--- config.mk ---
export PLATFORM = asap7
export DESIGN_NAME = uart_recv
export DESIGN_NICKNAME = d
export VERILOG_FILES = /design/src/rtl/uart_recv_pkg.sv /design/src/rtl/uart_bit_sync.sv /design/src/rtl/uart_recv.sv
export SDC_FILE = /design/constraint.sdc
export NUM_CORES = 1
export LEC_CHECK = 0
export BUFFER_PORTS_ARGS = -buffer_cell BUFx2_ASAP7_75t_R
export CELL_PAD_IN_SITES_DETAIL_PLACEMENT = 0
export CELL_PAD_IN_SITES_GLOBAL_PLACEMENT = 2
export CORE_ASPECT_RATIO = 0.8
export CORE_UTILIZATION = 42
export CORNER = WC
export DETAILED_ROUTE_END_ITERATION = 6
export PLACE_DENSITY_LB_ADDON = 0.25
export SETUP_SLACK_MARGIN = 40.0
export SYNTH_ARGS = -nofsm -noshare
export SYNTH_HDL_FRONTEND = slang
export SYNTH_SLANG_ARGS = --single-unit
--- constraint.sdc ---
# times in ps, capacitances in fF
create_clock -name clk -period 1205 [get_ports clk]
set_input_delay 120.5 -clock clk [delete_from_list [all_inputs] [get_ports clk]]
set_output_delay 120.5 -clock clk [all_outputs]
set_load 5 [all_outputs]
--- src/rtl/uart_recv_pkg.sv ---
// Shared UART definitions: receiver FSM encoding and baud-timer derivation.
package uart_recv_pkg;

  typedef enum logic [2:0] {
    StIdle,
    StStart,
    StData,
    StStop,
    StWaitIdle
  } rx_state_e;

  localparam int unsigned DefaultDataBits = 8;

  // Clocks per bit; integer divide, so the baud error is the caller's to accept.
  function automatic int unsigned bps_cnt(input int unsigned clk_freq, input int unsigned baud);
    return clk_freq / baud;
  endfunction

  function automatic int unsigned bps_half(input int unsigned clk_freq, input int unsigned baud);
    return bps_cnt(clk_freq, baud) / 2;
  endfunction

endpackage

--- src/rtl/uart_bit_sync.sv ---
// N-stage single-bit synchroniser; resets to 1 so an idle-high line shows no edge out of reset.
module uart_bit_sync #(
  parameter int unsigned Stages = 2
) (
  input  logic clk,
  input  logic sys_rst_n,
  input  logic data_i,
  output logic data_o
);

  logic [Stages-1:0] sync_q;

  always_ff @(posedge clk) begin
    if (!sys_rst_n) begin
      sync_q <= '1;
    end else begin
      sync_q <= {sync_q[Stages-2:0], data_i};
    end
  end

  assign data_o = sync_q[Stages-1];

endmodule

--- src/rtl/uart_recv.sv ---
// 8N1 UART receiver: synchronises uart_rxd, samples each bit mid-bit and
// presents the byte with a one-cycle done strobe (or a frame-error strobe).
module uart_recv
  import uart_recv_pkg::*;
#(
  parameter int unsigned CLK_FREQ  = 50_000_000,
  parameter int unsigned UART_BPS  = 115200,
  parameter int unsigned DATA_BITS = DefaultDataBits
) (
  input  logic                 clk,
  input  logic                 sys_rst_n,
  input  logic                 uart_rxd,
  output logic [DATA_BITS-1:0] uart_data,
  output logic                 uart_done,
  output logic                 uart_frame_err,
  output logic                 uart_rx_busy
);

  localparam int unsigned BpsCnt = bps_cnt(CLK_FREQ, UART_BPS);
  localparam int unsigned Half   = bps_half(CLK_FREQ, UART_BPS);
  localparam int unsigned CntW   = $clog2(BpsCnt);
  localparam int unsigned IdxW   = $clog2(DATA_BITS + 1);

  rx_state_e            state_q;
  logic [CntW-1:0]      cnt_q;
  logic [IdxW-1:0]      bit_idx_q;
  logic [DATA_BITS-1:0] shift_q;
  logic                 rx_s;
  logic                 rx_d_q;
  logic                 fall;
  logic                 at_smp;
  logic                 at_bnd;

  uart_bit_sync #(
    .Stages(2)
  ) u_sync (
    .clk      (clk),
    .sys_rst_n(sys_rst_n),
    .data_i   (uart_rxd),
    .data_o   (rx_s)
  );

  assign fall   = rx_d_q & ~rx_s;
  assign at_smp = (cnt_q == CntW'(Half));
  assign at_bnd = (cnt_q == CntW'(BpsCnt - 1));

  always_ff @(posedge clk) begin
    if (!sys_rst_n) begin
      state_q        <= StIdle;
      cnt_q          <= '0;
      bit_idx_q      <= '0;
      shift_q        <= '0;
      rx_d_q         <= 1'b1;
      uart_data      <= '0;
      uart_done      <= 1'b0;
      uart_frame_err <= 1'b0;
    end else begin
      rx_d_q         <= rx_s;
      uart_done      <= 1'b0;
      uart_frame_err <= 1'b0;
      cnt_q          <= at_bnd ? '0 : cnt_q + CntW'(1);
      unique case (state_q)
        StIdle: begin
          cnt_q <= '0;
          if (fall) state_q <= StStart;
        end
        StStart: begin
          if (at_smp && rx_s) begin
            state_q <= StIdle;
            cnt_q   <= '0;
          end else if (at_bnd) begin
            state_q   <= StData;
            bit_idx_q <= '0;
          end
        end
        StData: begin
          // LSB arrives first, so shifting right leaves bit i in shift_q[i] after the last bit.
          if (at_smp) shift_q <= {rx_s, shift_q[DATA_BITS-1:1]};
          if (at_bnd) begin
            bit_idx_q <= bit_idx_q + IdxW'(1);
            if (bit_idx_q == IdxW'(DATA_BITS - 1)) state_q <= StStop;
          end
        end
        StStop: begin
          // Leave at mid-stop so a back-to-back start edge is not missed.
          if (at_smp) begin
            cnt_q <= '0;
            if (rx_s) begin
              uart_data <= shift_q;
              uart_done <= 1'b1;
              state_q   <= StIdle;
            end else begin
              uart_frame_err <= 1'b1;
              state_q        <= StWaitIdle;
            end
          end
        end
        StWaitIdle: begin
          cnt_q <= '0;
          if (rx_s) state_q <= StIdle;
        end
        default: begin
          state_q <= StIdle;
          cnt_q   <= '0;
        end
      endcase
    end
  end

  assign uart_rx_busy = (state_q != StIdle);

endmodule

==> run metrics, run 1 <==
switching pwr 0.0000124 W; Chip Width 10.9 microns; number of setup buffers added after CTS 0; Pre-antenna DRT Iters 2; number of max-slew violations in the final report 0; half-perimeter wire length after detailed placement 270 microns; antenna cell count 0; Avg Cell Area, Syn 0.126 sq um; via count of the first global-routing pass 1496; Internal Pwr Total 0.0000421 W; clock root buffer BUFx2_ASAP7_75t_R; result of the run complete, no violations; Cell Count Post-Placement 252; Yosys reg bits 37; number of ports placed on the die boundary 14; Clk network pwr share 0.381; critical path startpoint category register; Longest Clk Path Bufs 2; portion of total power attributed to combinational logic 0.081; GR Layer Usage M4 0.0207; post-route minimum period 472 ps; Max Cap Viol 0; Tot GR Track Use 0.0490; Max rail drop VDD 455 uV; Core Region 62.5 sq um; number of endpoints with negative hold slack in the final report 0; area of the mapped netlist 26.9 sq um; Pleak 360 nW; final RePlAce weighted congestion 0.499; timing-limited maximum frequency 2.12 GHz; count of H-tree levels built during CTS 2; remaining max-slew budget at the tightest pin 0.357; M2 track utilization from global routing 0.125; RSZ-0062 raised after global routing no; Period Utilization, post-route 0.391; routed length on M2 195 microns; post-synthesis instance total 213; DRC violation count after routing 0; Iteration-0 DRC Markers 62; # resized after CTS 0; maximum number of pins on one net before global-route repair 31; final layout net count 210; total length of routed M4 wires 22 microns; fillers 354; Avg WL per Cell 1.47 microns; share of the synthesized area in the top cell type 0.402; slew at the pin closest to its max-slew limit 206 ps; length of routed M3 wiring 157 microns; part of the power in registers 0.538; wire length after detailed routing 383 microns; flop2flop setup slack 733 ps; CP max FO 14; source-to-sink clock delay at the later pin of the worst-skew pair 79 ps; via density per instance 6.03; cell types occupying the most area after synthesis DFFHQNx1_ASAP7_75t_R, OA211x2_ASAP7_75t_R, NAND2x1_ASAP7_75t_R; via count 1567; post-CTS clock slew at the launch and capture registers of the worst setup and hold paths 51 ps; Port-buffer cells 13; number of standard cells in the final layout excluding fillers 260; number of nets still failing antenna checks after routing 0; largest clock skew in the final design 8.43 ps; y dimension of the die 9.15 microns; fraction of final layout cells with drive strength greater than 1 0.293; number of buffers added by the clock tree synthesis step 5; area post-placement 26.5 sq um; critical path class reg2reg; CTS tree built; final-layout setup total negative slack 0 ps; CP Data Arrival Time 551 ps; fraction of power spent switching nets 0.226; min-delay worst type in2reg; standard-cell rows 26; cts-stage hold buffer count 0; Syn-to-layout area delta 2.34%; # setup viols final 0; total power consumption of the routed design 0.0000549 W; Finished Cell Area 27.5 sq um; count of yosys warnings during synthesis 1; part of the Yosys area used for sequential elements 0.402; cell type with the highest aggregate area in the netlist DFFHQNx1_ASAP7_75t_R; global-route wire length before repair 652 microns; Most Used Layer, Global Route M2; total number of clock tree sinks 37; PD cells 2000 nW/um^2; required time reported for the critical path endpoint 1285 ps; routing usage on M3 0.0807; initial core utilization 0.429; nets in the synthesized netlist 216; kind of end point of the critical path register; grt ovf 0; post-synthesis cell type count 28; Die Area 100 sq um
-- placed cells by master (no fill, tap or decap) --
cell,n
OAI22x1_ASAP7_75t_R,1
OR5x1_ASAP7_75t_R,2
AND2x4_ASAP7_75t_R,1
AND3x1_ASAP7_75t_R,17
AND4x1_ASAP7_75t_R,6
AND2x2_ASAP7_75t_R,5
OA21x2_ASAP7_75t_R,10
NOR3x1_ASAP7_75t_R,1
BUFx24_ASAP7_75t_R,1
BUFx4f_ASAP7_75t_R,1
AO32x1_ASAP7_75t_R,1
INVx3_ASAP7_75t_R,1
AOI22x1_ASAP7_75t_R,1
OR2x2_ASAP7_75t_R,5
INVx1_ASAP7_75t_R,32
OA211x2_ASAP7_75t_R,17
AO21x1_ASAP7_75t_R,10
OR3x1_ASAP7_75t_R,8
NOR2x1_ASAP7_75t_R,5
BUFx2_ASAP7_75t_R,18
NAND2x1_ASAP7_75t_R,21
OA221x2_ASAP7_75t_R,1
DFFHQNx1_ASAP7_75t_R,37
XNOR2x1_ASAP7_75t_R,1
XOR2x2_ASAP7_75t_R,1
AOI211x1_ASAP7_75t_R,1
OAI21x1_ASAP7_75t_R,1
OR4x1_ASAP7_75t_R,2
-- routing by layer --
| metal | up-vias | share of wire |
|---|---|---|
| M2 | 825 | 0.51 |
| M6 | 0 | 0 |
| M4 | 12 | 0.057 |
| M5 | 0 | 0.021 |
| M1 | 681 | - |
| M3 | 49 | 0.41 |
| M7 | - | 0 |
-- power groups by stage --
stage                Clock, W  Sequential, W  Combinational (W)
floorplan                   0      0.0000307         0.00000405
global placement            0      0.0000308         0.00000446
detailed placement          0      0.0000308         0.00000448
CTS                 0.0000214      0.0000295         0.00000450
global route        0.0000222      0.0000296         0.00000468
finish              0.0000209      0.0000295         0.00000446
-- state kept, by name, indices dropped and copies added (netlist names) --
name	count
uart_frame_err	1
cnt_q	9
bit_idx_q	4
rx_d_q	1
shift_q	8
state_q	3
u_sync.sync_q	2
uart_data	8
uart_done	1
-- final timing paths --
path                            to             start  cells after the start
setup / recovery          cnt_q[8]          cnt_q[1]                      6
hold reg to reg   u_sync.sync_q[1]  u_sync.sync_q[0]                      1
hold / removal    u_sync.sync_q[0]          uart_rxd                      3
setup reg to reg          cnt_q[8]          cnt_q[1]                      6
-- final cells by class --
| type | count | area [sq um] | share of cell area |
|---|---|---|---|
| clock inverter | 1 | 0.0729 | 0.00265 |
| tap | 52 | 1.52 | 0.0552 |
| clock buffer | 7 | 0.919 | 0.0334 |
| timing repair buffer | 13 | 0.948 | 0.0345 |
| multi-input combinational | 118 | 11.8 | 0.431 |
| inverter | 32 | 1.40 | 0.0509 |
| sequential | 37 | 10.8 | 0.393 |
-- cells in the mapped netlist (all sizes together) --
master and instances:
OR5 2, AO32 1, OA221 1, XNOR2 1
OR3 8, NOR2 5, DFFHQN 37, INV 32
AND3 17, OR2 5, AND4 6, OA21 10
OR4 2, NAND2 21, AO21 10, OA211 17
NOR3 1, AND2 6, OAI21 1, OAI22 1
XOR2 1, BUF 26, AOI22 1, AOI211 1
-- per-stage QoR --
step,hold slack (ps),setup slack (ps),utilization
4_1_cts,56.6,728,0.439
3_5_place_dp,68.7,735,0.424
2_1_floorplan,67.4,796,-
3_3_place_gp,70.3,743,0.424
6_report,59.3,733,0.439
5_1_grt,54.2,716,0.439
-- kinds of logic (layout without fill, tap and decap cells) --
family / Yosys count / in the layout / share of synthesized area
buffers and inverters: 58 / 53 / 0.157
XOR/XNOR: 2 / 2 / 0.0125
AO/OA/AOI/OAI: 43 / 43 / 0.179
AND/OR/NAND/NOR: 73 / 73 / 0.249
flip-flops: 37 / 37 / 0.402
-- critical path, cell delays in order (launching register included) --
cell,delay (ps)
DFFHQNx1_ASAP7_75t_R,113
NAND2x1_ASAP7_75t_R,22
OR4x1_ASAP7_75t_R,75
NOR2x1_ASAP7_75t_R,82
AOI211x1_ASAP7_75t_R,86
AND2x2_ASAP7_75t_R,63
AND2x4_ASAP7_75t_R,32
(Power assumes the default switching activity.)
==> run 2: changes to the inputs <==
--- a/config.mk
+++ b/config.mk
@@ -5,11 +5,12 @@
 export SDC_FILE = /design/constraint.sdc
 export NUM_CORES = 1
 export LEC_CHECK = 0
+export ABC_AREA = 1
 export BUFFER_PORTS_ARGS = -buffer_cell BUFx2_ASAP7_75t_R
 export CELL_PAD_IN_SITES_DETAIL_PLACEMENT = 0
 export CELL_PAD_IN_SITES_GLOBAL_PLACEMENT = 2
 export CORE_ASPECT_RATIO = 0.8
-export CORE_UTILIZATION = 42
+export CORE_UTILIZATION = 36
 export CORNER = WC
 export DETAILED_ROUTE_END_ITERATION = 6
 export PLACE_DENSITY_LB_ADDON = 0.25
==> constraint.sdc (replaced) <==
# times in ps, capacitances in fF
create_clock -name clk -period 380 [get_ports clk]
set_input_delay 38 -clock clk [delete_from_list [all_inputs] [get_ports clk]]
set_output_delay 38 -clock clk [all_outputs]
set_load 5 [all_outputs]
==> run metrics, run 2 <==
timing-limited maximum frequency 2.74 GHz (+29%); wire length after detailed routing 458 microns (+20%); Max Cap Viol 0 (unchanged); Finished Cell Area 35.1 sq um (+28%); worst reg2reg path endpoint uart_data[5]; largest clock skew in the final design 7.44 ps (-0.989 ps); Yosys reg bits 37 (unchanged); Die Area 120 sq um (+20%); source-to-sink clock delay at the later pin of the worst-skew pair 78 ps (about the same); Tot GR Track Use 0.0492 (+0.000257); via count 1822 (+16%); Longest Clk Path Bufs 2 (unchanged); FF-to-FF path depth 7 (+1); cell type with the highest aggregate area in the netlist DFFHQNx1_ASAP7_75t_R; number of ports placed on the die boundary 14 (unchanged); required time reported for the critical path endpoint 439 ps (-846 ps); share of the synthesized area in the top cell type 0.375 (-0.0267); registers with the most flip-flops cnt_q: 9 flops, shift_q: 8 flops, uart_data: 8 flops; Core Region 77.8 sq um (+24%); ys async rst share 0 (unchanged); min-delay worst type in2reg; worst hold start uart_rxd; result of the run complete, no violations; Pre-antenna DRT Iters 2 (unchanged); fraction of final layout cells with drive strength greater than 1 0.460 (+0.167); total power consumption of the routed design 0.000196 W (+260%); fillers 381 (+7.6%); total number of clock tree sinks 37 (unchanged); register with the most flip-flops cnt_q; count of H-tree levels built during CTS 2 (unchanged); post-route minimum period 365 ps (-106 ps); number of buffers added by the clock tree synthesis step 5 (unchanged); Chip Width 12.0 microns (+9.6%); Period Utilization, post-route 0.961 (+0.569); leading cell type by number of instances after synthesis DFFHQNx1_ASAP7_75t_R; Hold WS 13.1 ps (-46.2 ps); CP Data Arrival Time 424 ps (-128 ps); number of endpoints with negative hold slack in the final report 0 (unchanged); Avg WL per Cell 1.38 microns (-6.4%); # setup viols final 0 (unchanged); nets in the synthesized netlist 225 (+4.2%); critical path startpoint category register; area post-placement 31.6 sq um (+19%); footprint of the flip-flops and latches 10.8 sq um (unchanged); count of yosys warnings during synthesis 1 (unchanged); via density per instance 5.49 (-8.9%); antenna cell count 0 (unchanged); Avg Cell Area, Syn 0.130 sq um (+2.8%); final RePlAce weighted congestion 0.495 (-0.82%); critical path class reg2reg; via count of the first global-routing pass 1685 (+13%); DRC violation count after routing 0 (unchanged); kind of end point of the critical path register; Iteration-0 DRC Markers 24 (-61%); PD cells 5580 nW/um^2 (+180%); part of the Yosys area used for sequential elements 0.375 (-0.0267); list of most frequent post-synthesis cells DFFHQNx1_ASAP7_75t_R, INVx1_ASAP7_75t_R, NOR2x1_ASAP7_75t_R, NAND2x1_ASAP7_75t_R, AOI21x1_ASAP7_75t_R; remaining max-slew budget at the tightest pin 0.606 (+0.250); Most Used Layer, Global Route M2; CP max FO 6 (-8); GR Layer Usage M4 0.0164 (-0.00431); most common cell after layout, fill and taps aside BUFx2_ASAP7_75t_R; number of nets still failing antenna checks after routing 0 (unchanged); standard-cell rows 29 (+12%); CTS tree built; routing usage on M3 0.0849 (+0.00428); slew at the pin closest to its max-slew limit 126 ps (-79.9 ps); y dimension of the die 10.0 microns (+9.2%); final layout net count 276 (+31%); Pleak 482 nW (+34%); area of combinational cells with multiple inputs 15.3 sq um (+29%); commonest cells after routing, fill and taps aside BUFx2_ASAP7_75t_R, DFFHQNx1_ASAP7_75t_R, INVx1_ASAP7_75t_R; clock root buffer BUFx2_ASAP7_75t_R; hold path depth 3 (unchanged); maximum number of pins on one net before global-route repair 17 (-45%); post-synthesis instance total 222 (+4.2%); initial core utilization 0.370 (-0.0596); Syn-to-layout area delta 22.2%; cell types occupying the most area after synthesis DFFHQNx1_ASAP7_75t_R, NOR2x1_ASAP7_75t_R, NAND2x1_ASAP7_75t_R; dominant synthesized flop cell DFFHQNx1_ASAP7_75t_R; WHS Endpoint u_sync.sync_q[0]; post-synthesis cell type count 27 (-3.6%); grt ovf 0 (unchanged); post-CTS clock slew at the launch and capture registers of the worst setup and hold paths 54 ps (+3 ps); RSZ-0062 raised after global routing yes; Port-buffer cells 13 (unchanged); M2 track utilization from global routing 0.124 (-0.000673); global-route wire length before repair 756 microns (+16%); number of standard cells in the final layout excluding fillers 332 (+28%); Cell Count Post-Placement 301 (+19%); launching point of the worst reg2reg path cnt_q[7]; area of the mapped netlist 28.8 sq um (+7.1%); flip-flop count of the largest register after layout 9 (unchanged); Max rail drop VDD 2180 uV (+380%); flop2flop setup slack 15 ps (-719 ps); half-perimeter wire length after detailed placement 329 microns (+22%); number of max-slew violations in the final report 0 (unchanged)
==> run 2: metal layers <==
metal | wire, microns | share of wire
M7 | 0 | 0
M6 | 0 | 0
M4 | 22 | 0.048
M3 | 194 | 0.42
M5 | 11 | 0.024
M2 | 230 | 0.50
==> run 2: repair_timing <==
action,4_1_cts,5_1_grt
hold buffers,1,0
gates cloned,1,0
resized for setup,14,14
setup buffers,13,8
endpoints found under the hold margin,1,0
pin swaps,9,13
setup endpoints to repair,34,34
==> run 2: logic make-up (layout without fill, tap and decap cells) <==
kind of cell,count (synthesis),count (layout),share of synthesized area
and+or+nand+nor,82,82,0.280
buffers and inverters,53,105,0.115
AOI/OAI and AO/OA,39,39,0.169
DFF,37,37,0.375
xor gates and xnor gates,11,11,0.0613
==> run 2: power by group <==
group	internal (W)	switching, W
Sequential	0.0000929	0.00000201
Combinational	0.0000178	0.0000235
Clock	0.0000297	0.0000296
Total	0.000140	0.0000551
==> run 2: metrics by stage <==
| step | utilization | TNS (ps) | setup slack, ps |
|---|---|---|---|
| after detailed placement | 0.407 | 0 | 10.6 |
| after CTS | 0.438 | 0 | 11.7 |
| after global placement | 0.407 | 0 | 9.68 |
| after global routing | 0.452 | 0 | 1.72 |
| after floorplan | - | -20.6 | -8.37 |
| final | 0.452 | 0 | 14.9 |
==> run 2: layout make-up <==
type,count,area share
Multi-Input combinational cell,132,0.434
Sequential cell,37,0.307
Timing Repair Buffer,58,0.133
Inverter,39,0.0531
Tap cell,58,0.0481
Clock buffer,8,0.0241
==> run 2: worst max-delay path: stages, from the launching register on <==
cell and delay [ps]:
DFFHQNx1_ASAP7_75t_R 104, NOR2x2_ASAP7_75t_R 29, NAND3x1_ASAP7_75t_R 36, NOR2x2_ASAP7_75t_R 37, AND3x2_ASAP7_75t_R 46, BUFx4f_ASAP7_75t_R 38, AOI21x1_ASAP7_75t_R 19, OA21x2_ASAP7_75t_R 37
==> run 2: worst max-delay path by stage <==
stage / from / to / slack (ps) / cells after the start
after floorplan: cnt_q[5] / shift_q[5] / -8 / 8
after global placement: cnt_q[1] / state_q[2] / 10 / 8
after detailed placement: cnt_q[1] / state_q[2] / 11 / 8
after CTS: cnt_q[1] / cnt_q[8] / 12 / 8
after global routing: cnt_q[7] / state_q[1] / 2 / 8
final: cnt_q[7] / uart_data[5] / 15 / 7
